===== config.mk =====
export PLATFORM = asap7
export DESIGN_NAME = pc_sequencer
export DESIGN_NICKNAME = d
export VERILOG_FILES = /design/src/rtl/bbtron_pkg.sv /design/src/rtl/jump_target_calc.sv /design/src/rtl/pc_sequencer.sv
export SDC_FILE = /design/constraint.sdc
export NUM_CORES = 1
export LEC_CHECK = 0
export ABC_AREA = 0
export BUFFER_PORTS_ARGS = -buffer_cell BUFx4_ASAP7_75t_R
export CAP_MARGIN = 20
export CORE_UTILIZATION = 45
export CORNER = TC
export CTS_CLUSTER_SIZE = 14
export DETAILED_ROUTE_END_ITERATION = 8
export GPL_ROUTABILITY_DRIVEN = 0
export PLACE_DENSITY = 0.78
export SETUP_SLACK_MARGIN = 15.0
export SYNTH_ARGS = -nofsm -noshare
export SYNTH_HDL_FRONTEND = slang
export SYNTH_SLANG_ARGS = --single-unit

===== constraint.sdc =====
# times in ps, capacitances in fF
create_clock -name clock -period 630 [get_ports clock]
set_clock_uncertainty 15 [all_clocks]
set_input_delay 94.5 -clock clock [delete_from_list [all_inputs] [get_ports clock]]
set_output_delay 94.5 -clock clock [all_outputs]
set_load 3 [all_outputs]

===== src/rtl/bbtron_pkg.sv =====
// Shared types and constants for the bbtron fetch front end.
package bbtron_pkg;

   localparam logic [31:0] DEFAULT_RESET_PC = 32'h0000_0000;

   typedef enum logic [1:0] {
      ST_BOOT  = 2'd0,
      ST_FETCH = 2'd1,
      ST_ISSUE = 2'd2,
      ST_HALT  = 2'd3
   } seq_state_e;

   typedef enum logic [1:0] {
      JK_ABS = 2'b00,
      JK_REL = 2'b01,
      JK_REG = 2'b10,
      JK_RSV = 2'b11
   } jump_kind_e;

endpackage


===== src/rtl/jump_target_calc.sv =====
// Next-PC candidates: the sequential successor and the redirect target for a taken jump.
module jump_target_calc
   import bbtron_pkg::*;
#(
   parameter int ADDR_W  = 32,
   parameter int J_IMM_W = 26
)
(
   input  logic [ADDR_W-1:0]  pc,
   input  logic [1:0]         jump_kind,
   input  logic [J_IMM_W-1:0] jump_imm,
   input  logic [15:0]        branch_off,
   input  logic [ADDR_W-1:0]  reg_target,
   output logic [ADDR_W-1:0]  seq_pc,
   output logic [ADDR_W-1:0]  target_pc
);

   logic [ADDR_W-1:0] imm_ext;
   logic [ADDR_W-1:0] off_ext;

   // Branch offsets are relative to the successor, so the sequential adder feeds the branch adder.
   assign seq_pc  = pc + ADDR_W'(1);
   assign imm_ext = {{(ADDR_W-J_IMM_W){1'b0}}, jump_imm};
   assign off_ext = {{(ADDR_W-16){branch_off[15]}}, branch_off};

   always_comb begin
      // NOTE: give every always_comb output a default first so no path can infer a latch.
      target_pc = seq_pc;
      case (jump_kind_e'(jump_kind))
         JK_ABS: target_pc = imm_ext;
         JK_REL: target_pc = seq_pc + off_ext;
         JK_REG: target_pc = reg_target;
         JK_RSV: target_pc = seq_pc;
      endcase
   end

endmodule


===== src/rtl/pc_sequencer.sv =====
// Multicycle fetch/redirect controller: owns the PC, runs the imem handshake, holds one instruction for decode.
module pc_sequencer
   import bbtron_pkg::*;
#(
   parameter int                ADDR_W   = 32,
   parameter int                J_IMM_W  = 26,
   parameter logic [ADDR_W-1:0] RESET_PC = ADDR_W'(DEFAULT_RESET_PC)
)
(
   input  logic               clock,
   input  logic               reset,
   output logic               imem_req,
   output logic [ADDR_W-1:0]  imem_addr,
   input  logic               imem_ack,
   input  logic [31:0]        imem_rdata,
   output logic [31:0]        ir,
   output logic               ir_valid,
   input  logic               stall,
   input  logic               jump_en,
   input  logic [1:0]         jump_kind,
   input  logic [J_IMM_W-1:0] jump_imm,
   input  logic [15:0]        branch_off,
   input  logic [ADDR_W-1:0]  reg_target,
   input  logic               halt,
   output logic               halted,
   output logic [ADDR_W-1:0]  pc
);

   seq_state_e        state_q, state_d;
   logic [ADDR_W-1:0] pc_q, pc_d;
   logic [31:0]       ir_q, ir_d;
   logic              ir_valid_q, ir_valid_d;
   logic              imem_req_q, imem_req_d;
   logic              halted_q, halted_d;

   logic [ADDR_W-1:0] seq_pc;
   logic [ADDR_W-1:0] target_pc;

   jump_target_calc #(
      .ADDR_W  (ADDR_W),
      .J_IMM_W (J_IMM_W)
   ) u_jump_target_calc (
      .pc         (pc_q),
      .jump_kind  (jump_kind),
      .jump_imm   (jump_imm),
      .branch_off (branch_off),
      .reg_target (reg_target),
      .seq_pc     (seq_pc),
      .target_pc  (target_pc)
   );

   // Outputs are registered and move in lock-step with the state, so they are glitch-free.
   always_comb begin
      state_d    = state_q;
      pc_d       = pc_q;
      ir_d       = ir_q;
      ir_valid_d = ir_valid_q;
      imem_req_d = imem_req_q;
      halted_d   = halted_q;
      case (state_q)
         ST_BOOT: begin
            state_d    = ST_FETCH;
            imem_req_d = 1'b1;
         end
         ST_FETCH: begin
            if (imem_ack) begin
               ir_d       = imem_rdata;
               ir_valid_d = 1'b1;
               imem_req_d = 1'b0;
               state_d    = ST_ISSUE;
            end
         end
         ST_ISSUE: begin
            // Retire: the only cycle in which the redirect and halt controls are looked at.
            if (!stall) begin
               ir_valid_d = 1'b0;
               if (halt) begin
                  halted_d = 1'b1;
                  state_d  = ST_HALT;
               end else begin
                  pc_d       = jump_en ? target_pc : seq_pc;
                  imem_req_d = 1'b1;
                  state_d    = ST_FETCH;
               end
            end
         end
         ST_HALT: begin
            state_d = ST_HALT;
         end
         default: begin
            state_d = ST_BOOT;
         end
      endcase
   end

   // NOTE: asynchronous reset clears every register the moment reset rises, dropping an in-flight request.
   always_ff @(posedge clock or posedge reset) begin
      if (reset) begin
         state_q    <= ST_BOOT;
         pc_q       <= RESET_PC;
         ir_q       <= '0;
         ir_valid_q <= 1'b0;
         imem_req_q <= 1'b0;
         halted_q   <= 1'b0;
      end else begin
         state_q    <= state_d;
         pc_q       <= pc_d;
         ir_q       <= ir_d;
         ir_valid_q <= ir_valid_d;
         imem_req_q <= imem_req_d;
         halted_q   <= halted_d;
      end
   end

   assign imem_req  = imem_req_q;
   assign imem_addr = pc_q;
   assign pc        = pc_q;
   assign ir        = ir_q;
   assign ir_valid  = ir_valid_q;
   assign halted    = halted_q;

endmodule

== Yosys cells after proc, flatten, opt, wreduce, memory -nomap -nowiden ==
Cells that the tools add are included.
Operators by class
  reduce and logical (&&, ||, !) cells: 10
  mux-type cells: 13
  add/subtract/negate cells: 2
  bitwise operators: 2
  equal/unequal tests: 9
Operators with widths (number)
  case mux 32 bit (4 select lines): 1
  adder 32 x 1 -> 32 bit (second input constant): 1
  adder 32 bit: 1
  two-way mux 32 bit: 1
  AND reduction 3 bit: 3
  == test 2 bit (second input constant): 4
  case mux 2 bit (4 select lines): 1
  two-way mux 2 bit: 3
  != test 2 bit (second input constant): 3
  two-way mux 1 bit: 5
  == test 2 x 1 -> 1 bit (second input constant): 2
  zero test 2 bit: 2
  AND reduction 2 bit: 2
  AND reduction 4 bit: 1
  case mux 1 bit (3 select lines): 1
  nonzero test 3 bit: 1
  NOT 1 bit: 2
  case mux 1 bit (2 select lines): 1
  nonzero test 2 bit: 1
Storage, ports and cells
  input port bits: 114
  output and inout bits: 99
  logic and storage cells: 42
  register bits: 69

== Depth between registers and ports, before layout ==
Gate-level depths: netlist of run 1.
  word-level depth: 4
  depth in mapped cells: 15
  depth with buffers taken out: 11

== By module ==
A second synthesis of run 1 with hierarchy kept.
Second synthesis, totals
  cells, all modules: 963
  area, all modules: 117.194 sq um
Modules (own cells, without submodules)
  jump_target_calc: cells each 552, area an instance 58.787 sq um, times used 1
  pc_sequencer: cells each 411, area an instance 58.407 sq um, times used 1

== Worst setup path before layout of run 1 ==
OpenSTA, ideal clock, no wires.
  kind: flip-flop to flip-flop
  from: register pc_q[1], in the netlist imem_addr[1]
  to: register pc_q[20], in the netlist imem_addr[20]
  path slack: 109.4 ps
  buffers on the path: 2
  required time: 588.6 ps
  period minus slack after synthesis: 520.6 ps
  cell stages (with the launch flop): 13
  library setup time: 26.4 ps
  arrival: 479.2 ps
  cells stage by stage: DFFASRHQNx1 -> BUFx3 -> OR5x1 -> OR4x1 -> BUFx3 -> XOR2x2 -> AOI21x1 -> OA211x2 -> AO211x2 -> AND2x2 -> OR5x1 -> OA211x2 -> OAI21x1
On the way
  word-level cells in the longest chain between the ends: 4
Ends and longest elaborated chain
  start, declared: line pc_sequencer.sv:30  | logic [ADDR_W-1:0] pc_q, pc_d;
  start signal, assigned: line pc_sequencer.sv:107  | pc_q <= pc_d;
  adder 32 x 1 -> 32 bit *: line jump_target_calc.sv:22  | assign seq_pc = pc + ADDR_W'(1);
  adder 32 bit: line jump_target_calc.sv:31  | JK_REL: target_pc = seq_pc + off_ext;
  case mux 32 bit (4 select lines): line jump_target_calc.sv:29  | case (jump_kind_e'(jump_kind))
  two-way mux 32 bit *: line pc_sequencer.sv:81  | pc_d = jump_en ? target_pc : seq_pc;
Mark *: on every way between the ends. The rest lies on a longest branch, timed or not.
A chain may end at the register's enable or synchronous reset.

== Worst setup path after layout of run 1 ==
  from: register pc_q[6], in the netlist imem_addr[6]
  to: register pc_q[20], in the netlist imem_addr[20]
Same word-level chain as after synthesis.

==> results of run 1 <==
[kinds of logic (layout without fill, tap and decap cells)]
kind of cell	after synthesis	count (layout)	share of synthesized area [%]
AND/OR/NAND/NOR	377	377	28.2
AO/OA/AOI/OAI	353	353	32.2
buffers and inverters	200	348	9.72
flip-flops	69	69	20.7
XOR/XNOR	67	67	8.53
adder cells (fa/ha/maj)	6	6	0.623
other	1	69	0.0346
[metal layers]
layer  GRT usage, %  vias up  part of all wire (%)  wire, um
M1                -     4107                     -         -
M2             28.1     5956                    35      1210
M3             22.8      954                    47      1620
M4             3.07      117                    15       514
M5             2.21        0                   3.0       102
M6                0        0                     0         0
M7                0        -                     0         0
[layout make-up]
type / instances / area, um2
tie: 69 / 3.02
clock inverter: 7 / 1.62
inverter: 97 / 4.26
fill: 1497 / 124
multi-input combinational: 803 / 87.9
clock buffer: 9 / 0.919
timing repair buffer: 235 / 23.8
tap: 122 / 3.56
sequential: 69 / 26.2
[final timing paths]
kind | to | slack (ps) | cells past startpoint
max | imem_addr[20] | 60 | 11
min | ir[13] | 35 | 2
max reg2reg | imem_addr[20] | 60 | 11
min reg2reg | ir_valid | 42 | 1
max in group asynchronous | ir[24] | 402 | 3
min in group asynchronous | ir[4] | 63 | 2
[worst register-to-register path: stages, from the launching register on]
cell	delay, ps
DFFASRHQNx1	80
OR4x1	65
OR4x1	85
OR3x1	52
AO22x1	36
OA31x2	27
OR3x1	36
AO211x2	32
AND2x2	26
OR5x1	46
OA211x2	38
OAI21x1	12
[power groups by stage]
stage	Combinational [uW]	Sequential [uW]	Clock, uW
finish	502	179	96.6
global placement	497	182	0
detailed placement	500	183	0
CTS	501	179	98.6
floorplan	395	175	0
global route	521	181	103
[placed cells by master, fill, tap and decap left out, drive strengths merged, types with 2 or more instances in the layout]
master / n
OAI22: 4
AOI21: 19
OA31: 9
BUF: 244
OA211: 22
TIEHI: 69
AO211: 3
OR2: 35
AND3: 37
AO32: 18
AO221: 15
NAND3: 11
NOR3: 12
NAND2: 78
CKINVDC: 4
DFFASRHQN: 69
NOR2: 29
OR5: 7
AND2: 72
INV: 100
AO22: 12
XNOR2: 57
MAJ: 6
OR3: 54
AND5: 4
AO31: 4
OA21: 79
AND4: 16
OAI21: 35
XOR2: 10
OA22: 6
AOI221: 2
AOI22: 4
OR4: 22
AO21: 106
AOI211: 13
[flip-flops by register name (all words and copies together) (netlist names)]
name and count:
ir_valid 1, imem_addr 32, state_q 2, halted 1
imem_req 1, ir 32
[per-stage QoR]
stage               power, uW  cell area, um2  setup slack (ps)  utilization [%]  cells
floorplan                 570             129               109                -   1141
global placement          679             149              76.1             54.1   1395
detailed placement        682             149              71.7             54.1   1395
CTS                       779             151              66.7             55.0   1411
global route              804             151              49.2             55.0   1411
finish                    778             151              60.3             55.0   1411
==> results.toml, run 1 <==
[final_layout]
num_antenna_cells = 0
nets = 1398
area_delta_synth_final_pct = 19.7
drive_gt1_share_pct = 43.1

[synth]
syn-cell-area_um2 = 126
synth_most_common_cell = "AO21x1"
synth_top_area_share_pct = 20.7
yosysTopAreaCell = "DFFASRHQNx1"
synth_flop_cell = "DFFASRHQNx1"
synthArstFlopShare_pct = 100
synth.ff_latch_count = 69
ys_seq_area_share_pct = 20.7
ys_top_cells_by_count = "AO21x1 (106), INVx1 (97), BUFx2 (89), OA21x2 (79), NAND2x1 (78)"
ys_warn_count = 1
synthTopCellsByArea = "DFFASRHQNx1 (21%), AO21x1 (7.3%), XNOR2x2 (7.0%)"
syn_avg_cell_area_um2 = 0.118
netlist-cell-type-count = 42
postSynthCellCount = 1073

[drt]
drtPass1Iterations = 4
drt_iter0_drc = 394
drtAntennaViolNets = 0
routed_wl_um = 3440
vias = 11100
drc_errors = 0
wl_per_cell_um = 2.44
vias_per_cell = 7.89

[critical_path]
cp.required_ps = 662
setup.worst_path.end_class = "flip-flop"
crit_path_top_delay_cell = "OR4x1"
reg2reg_from = "imem_addr[6]"
crit_buf_inv = 0
crit_type = "reg2reg"
cp.arrival_ps = 602
cpPeakStageDelay_ps = 83
cp-start-kind = "flip-flop"
cp-startpoint = "imem_addr[6]"
critPathMaxFanout = 14
crit_family = "simple AND/OR/NAND/NOR gates"
crit_chain = "OR4x1, OR4x1, OR3x1, AO22x1, OA31x2, OR3x1, AO211x2, AND2x2, OR5x1, OA211x2, OAI21x1"

[placement]
io_buffers = 212
hpwl_um = 2600

[cts]
cts.path.max_buffers = 2
clkSinkCount = 69
ctsHoldBuffers = 0
path_clk_slew_ps = 30
cts_buffers = 9
cts_tree = "built"
clk_latency_ps = 69
cts_root_buffer = "BUFx4"
cts_setup_buffers = 0
htreeDepth = 3
cts_resized = 0

[sta]
worst_pin_slew_ps = 236
rsz0062_at_grt = "false"
fmax_ghz = 1.76
hold_violations = 0
finalCriticalPeriod_ps = 570
fin_crit_sh_pct = 90.4
setup_viol = 0
hold_ws_ps = 35.4
slew_viol_final = 0
max-slew-margin-rel_pct = 26.3
setup_tns_ps = 0

[grt]
grt_use_total_pct = 11.5
grt_pass1_wl_um = 5150
grt_pass1_vias = 9842
grt_max_degree = 50
gr-total-overflow = 0

[die]
die_y_um = 18.8
core-area_um2 = 275
fp-row-count = 61
io_pins = 213
start_util_pct = 46.0
die_w_um = 18.8
dieArea_um2 = 352

[power]
power_density_nw_per_um2 = 5150
p_comb_share_pct = 64.6
switchingPower_uw = 338
clkPwrFrac_pct = 12.4
vdd_drop_max_mv = 3.59
p_leak_uw = 0.122
switching_share_pct = 43.5
p_int_uw = 440
pwr-share-seq_pct = 23.0

[hold_path]
hold_path.class = "in2reg"
min-delay-start = "imem_rdata[13]"

[flow_run]
cap_violations = 0

[status]
status = "finished clean"
Power figures use the tool's default switching activity.
==> run 2, diff against run 1 <==
--- a/config.mk
+++ b/config.mk
@@ -10,6 +10,7 @@
 export CAP_MARGIN = 20
 export CORE_UTILIZATION = 45
 export CORNER = TC
+export CTS_BUF_LIST = BUFx2_ASAP7_75t_R
 export CTS_CLUSTER_SIZE = 14
 export DETAILED_ROUTE_END_ITERATION = 8
 export GPL_ROUTABILITY_DRIVEN = 0
==> constraint.sdc (replaced) <==
# times in ps, capacitances in fF
create_clock -name clock -period 690 [get_ports clock]
set_clock_uncertainty 15 [all_clocks]
set_input_delay 103.5 -clock clock [delete_from_list [all_inputs] [get_ports clock]]
set_output_delay 103.5 -clock clock [all_outputs]
set_load 3 [all_outputs]
==> results.toml, run 2 (synthesis gave the netlist of run 1 again) <==
[die]
dieArea_um2 = 352
die_w_um = 18.8
die_y_um = 18.8
start_util_pct = 46.0
fp-row-count = 61
io_pins = 213
core-area_um2 = 275

[grt]
grt_max_degree = 70
grt_use_total_pct = 11.5
grt_pass1_wl_um = 5170
gr-total-overflow = 0
grt_pass1_vias = 9894

[drt]
drtAntennaViolNets = 0
routed_wl_um = 3390
wirelength_m2_um = 1180
drt_iter0_drc = 361
drc_errors = 0
vias_per_cell = 7.89
vias = 11000
wl_m3_um = 1580
wl_per_cell_um = 2.42
drtPass1Iterations = 4
wl_m4_um = 516

[sta]
rsz0062_at_grt = "false"
slew_viol_final = 0
max-slew-margin-rel_pct = 28.5
worst_pin_slew_ps = 229
setup_tns_ps = 0
hold_violations = 0
fmax_ghz = 1.60
finalCriticalPeriod_ps = 625
setup_viol = 0
fin_crit_sh_pct = 90.6

[final_layout]
area_delta_synth_final_pct = 17.9
n_fill_cell = 1494
mostFrequentLayoutCells = "BUFx4 (212), AO21x1 (106), INVx1 (96), OA21x2 (79), NAND2x1 (78)"
drive_gt1_share_pct = 42.6
layout_commonest_cell = "BUFx4"
design_area_um2 = 149
final_core_util_pct = 54.2
nets = 1386
num_antenna_cells = 0

[cts]
clk_latency_ps = 72
cts_resized = 0
cts_root_buffer = "BUFx2"
cts.path.max_buffers = 2
clkSinkCount = 69
ctsHoldBuffers = 0
htreeDepth = 3
cts_tree = "built"
cts_setup_buffers = 0
path_clk_slew_ps = 45
cts_buffers = 9

[critical_path]
crit_path_top_delay_cell = "DFFASRHQNx1"
cpMostUsedCell = "OR4x1"
cp-start-kind = "flip-flop"
setup.worst_path.end_class = "flip-flop"
cp.arrival_ps = 659
rrSetupSlack_ps = 65
crit_type = "reg2reg"
cp.required_ps = 725
critPathMaxFanout = 16
crit_chain = "OR4x1, OR4x1, OR2x2, NAND3x1, AOI211x1, OR3x1, AO211x2, AND2x2, OR5x1, OA211x2, OAI21x1"
cpPeakStageDelay_ps = 97

[power]
p_leak_uw = 0.120
vdd_drop_max_mv = 2.32
power_density_nw_per_um2 = 4600

[status]
status = "finished clean"

[placement]
place_area_um2 = 148
io_buffers = 212
hpwl_um = 2530

[hold_path]
hold_path.class = "in2reg"

[flow_run]
cap_violations = 0
run 2: cell types whose count changed in the layout (fill, tap and decap cells not counted):
cell,change
INVx4,+2
INVx6,-1
BUFx6f,-2
BUFx4,-9
CKINVDCx5p33,-2
BUFx3,-10
INVx2,+2
BUFx2,+9
CKINVDCx6p67,-1
run 2: power by group:
group	switching, uW	internal [uW]	leakage (uW)
Sequential	31.0	137	0.0126
Clock	51.3	18.1	0.00129
Combinational	218	230	0.106
Total	301	385	0.120
run 2: metrics by stage:
step / setup WS [ps] / total power, uW / instances / hold WS [ps]
2_1_floorplan: 169 / 520 / 1141 / 40.2
3_3_place_gp: 88.0 / 614 / 1383 / 42.4
3_5_place_dp: 83.4 / 617 / 1383 / 42.4
4_1_cts: 72.8 / 685 / 1399 / 36.1
5_1_grt: 54.0 / 710 / 1399 / 32.0
6_report: 65.1 / 685 / 1399 / 38.2
run 2: cell type report:
class	instances	area [um2]	area share, %
clock inverter	7	0.802	0.538
clock buffer	9	0.656	0.440
timing repair buffer	223	22.7	15.2
tie	69	3.02	2.03
inverter	97	4.26	2.86
tap	122	3.56	2.39
sequential	69	26.2	17.6
multi-input combinational	803	87.9	59.0
run 2: worst paths after layout:
path	from	cells past startpoint	to
setup reg to reg	imem_addr[9]	11	imem_addr[20]
min in group asynchronous	reset	3	imem_addr[14]
hold reg to reg	ir_valid	1	ir_valid
max in group asynchronous	reset	3	ir[21]
setup / recovery	imem_addr[9]	11	imem_addr[20]
hold / removal	imem_rdata[6]	2	ir[6]
run 2: routing by layer:
layer,vias up,global-route usage [%],share of wire (%)
M7,-,0,0
M6,0,0,0
M5,0,2.53,3.1
M4,106,3.68,15
M3,946,22.5,47
M2,5898,27.4,35
M1,4082,-,-
run 2: worst max-delay path, delay by kind of cell (launching register included):
family / cells / cell delay [ps]
AND/OR/NAND/NOR: 7 / 371
AO/OA/AOI/OAI: 4 / 114
flip-flops: 1 / 97
==> run 3, diff against run 2 <==
--- a/config.mk
+++ b/config.mk
@@ -6,6 +6,7 @@
 export NUM_CORES = 1
 export LEC_CHECK = 0
 export ABC_AREA = 0
+export ABC_CLOCK_PERIOD_IN_PS = 690
 export BUFFER_PORTS_ARGS = -buffer_cell BUFx4_ASAP7_75t_R
 export CAP_MARGIN = 20
 export CORE_UTILIZATION = 45
@@ -14,8 +15,10 @@
 export CTS_CLUSTER_SIZE = 14
 export DETAILED_ROUTE_END_ITERATION = 8
 export GPL_ROUTABILITY_DRIVEN = 0
-export PLACE_DENSITY = 0.78
+export PLACE_DENSITY = 0.7
 export SETUP_SLACK_MARGIN = 15.0
 export SYNTH_ARGS = -nofsm -noshare
 export SYNTH_HDL_FRONTEND = slang
+export SYNTH_HIERARCHICAL = 1
+export SYNTH_MINIMUM_KEEP_SIZE = 0
 export SYNTH_SLANG_ARGS = --single-unit
==> results.toml, run 3 <==
[flow_run]
cap_violations = 0

[cts]
clkSinkCount = 69
path_clk_slew_ps = 39
cts_tree = "built"
cts_setup_buffers = 0
ctsHoldBuffers = 0
htreeDepth = 3
cts.path.max_buffers = 2
clk_latency_ps = 67
cts_buffers = 9
cts_root_buffer = "BUFx2"
cts_resized = 0

[synth]
synth_top_area_share_pct = 22.3
ys_warn_count = 33
yosysTopAreaCell = "DFFASRHQNx1"
ys_seq_area_share_pct = 22.3
synth_most_common_cell = "AND2x2"
syn_avg_cell_area_um2 = 0.122
netlist-cell-type-count = 48
synth.ff_latch_count = 69
ys_top_cells_by_count = "AND2x2 (107), INVx1 (103), AO21x1 (95), OA21x2 (86), BUFx2 (77)"
synthTopCellsByArea = "DFFASRHQNx1 (22%), AND2x2 (8.0%), OA21x2 (7.5%)"
postSynthCellCount = 963
syn-cell-area_um2 = 117
synth_flop_cell = "DFFASRHQNx1"
synthArstFlopShare_pct = 100

[grt]
grt_pass1_vias = 8428
grt_pass1_wl_um = 4620
grt_max_degree = 70
grt_use_total_pct = 10.9
gr-total-overflow = 0

[die]
fp-row-count = 59
start_util_pct = 45.7
core-area_um2 = 256
io_pins = 213
die_w_um = 18.1
dieArea_um2 = 329
die_y_um = 18.1

[power]
vdd_drop_max_mv = 0.842
power.total_uw = 205
power_density_nw_per_um2 = 1470
p_leak_uw = 0.137

[critical_path]
setup.worst_path.end_class = "flip-flop"
critPathMaxFanout = 9
cp.arrival_ps = 690
cp-start-kind = "flip-flop"
rrSetupSlack_ps = 52
crit_type = "reg2reg"
cp.required_ps = 741

[final_layout]
drive_gt1_share_pct = 50.3
n_fill_cell = 1420
mostFrequentLayoutCells = "BUFx4 (212), AND2x2 (107), INVx1 (102), AO21x1 (95), OA21x2 (86)"
design_area_um2 = 140
final_core_util_pct = 54.6
nets = 1284
stdcell_count = 1293
area_delta_synth_final_pct = 19.4
num_antenna_cells = 0
layout_commonest_cell = "BUFx4"

[sta]
finalCriticalPeriod_ps = 638
fmax_ghz = 1.57
worst_pin_slew_ps = 247
setup_viol = 0
slew_viol_final = 0
rsz0062_at_grt = "false"
fin_crit_sh_pct = 92.5
setup_tns_ps = 0
hold_violations = 0
max-slew-margin-rel_pct = 22.8

[drt]
drc_errors = 0
drtPass1Iterations = 4
wl_per_cell_um = 2.37
vias = 9710
routed_wl_um = 3070
drtAntennaViolNets = 0
wl_m4_um = 382
wl_m3_um = 1330
vias_per_cell = 7.51
drt_iter0_drc = 182
wirelength_m2_um = 1260

[hold_path]
hold_path.class = "reg2reg"

[placement]
place_area_um2 = 139
dp.cells = 1277
io_buffers = 212
hpwl_um = 2320

[status]
status = "finished clean"
[run 3: cell count changes in the layout (fill, tap and decap cells not counted), moves of 12 or more]
cell     delta
AO31x2     +33
AND2x2     +35
OAI21x1    -23
OR2x2      -22
NOR2x1     -18
AO32x1     -15
AND4x1     +15
XOR2x2     +12
NOR3x1     -12
NAND2x1    -56
[run 3: area by class of cell]
class	instances	area, um2	area share [%]
Multi-Input combinational cell	691	78.6	56.1
Sequential cell	69	26.2	18.7
Timing Repair Buffer	221	22.4	16.0
Inverter	109	4.91	3.51
Tap cell	118	3.44	2.46
Tie cell	69	3.02	2.16
Clock inverter	7	0.802	0.573
Clock buffer	9	0.656	0.469
[run 3: path summary, 6_finish.rpt]
| check | startpoint | to | cells after the start |
|---|---|---|---|
| worst min register to register | halted | halted | 1 |
| worst max-delay path | imem_addr[2] | imem_addr[29] | 16 |
| min in group asynchronous | reset | imem_addr[30] | 3 |
| worst max register to register | imem_addr[2] | imem_addr[29] | 16 |
| max in group asynchronous | reset | ir[9] | 3 |
| worst min-delay path | halted | halted | 1 |
[run 3: kinds of logic after synthesis]
kind of cell	count (synthesis)	share of synthesized area, %
AO/OA/AOI/OAI	290	30.2
adder cells (fa/ha/maj)	10	1.12
buffers and inverters	202	10.6
flip-flops	69	22.3
XOR/XNOR	75	10.3
AND/OR/NAND/NOR	316	25.4
other	1	0.0373
[run 3: critical path: stages, from the launching register on]
cell and delay (ps):
DFFASRHQNx1 62, INVx1 40, AND5x2 65, AND4x1 66, XNOR2x2 48, INVx2 18
OA21x2 27, OR4x1 48, AND4x1 27, OR5x1 50, OA211x2 36, AOI21x1 19
NOR2x1 14, AO221x1 31, AND2x2 20, AO21x1 21, OA21x2 24
[run 3: power breakdown]
| part | leakage, uW | total (uW) | switching [uW] | internal, uW |
|---|---|---|---|---|
| Clock | 0.00129 | 66.6 | 48.5 | 18.1 |
| Sequential | 0.00992 | 64.7 | 0 | 64.7 |
| Combinational | 0.126 | 73.8 | 32.8 | 40.8 |
[run 3: metrics by stage]
step,setup slack [ps],hold WS (ps)
after detailed placement,59.7,40.7
after floorplan,85.7,38.7
after global placement,66.1,41.4
after global routing,35.2,39.7
final,51.7,38.4
after CTS,55.2,38.7
[run 3: per-layer routing]
| layer | track usage, % | part of all wire (%) | vias to the layer above |
|---|---|---|---|
| M1 | - | - | 3676 |
| M2 | 29.5 | 41 | 5241 |
| M3 | 19.5 | 43 | 689 |
| M4 | 2.54 | 12 | 104 |
| M5 | 2.26 | 2.9 | 0 |
| M6 | 0 | 0 | 0 |
| M7 | 0 | 0 | - |
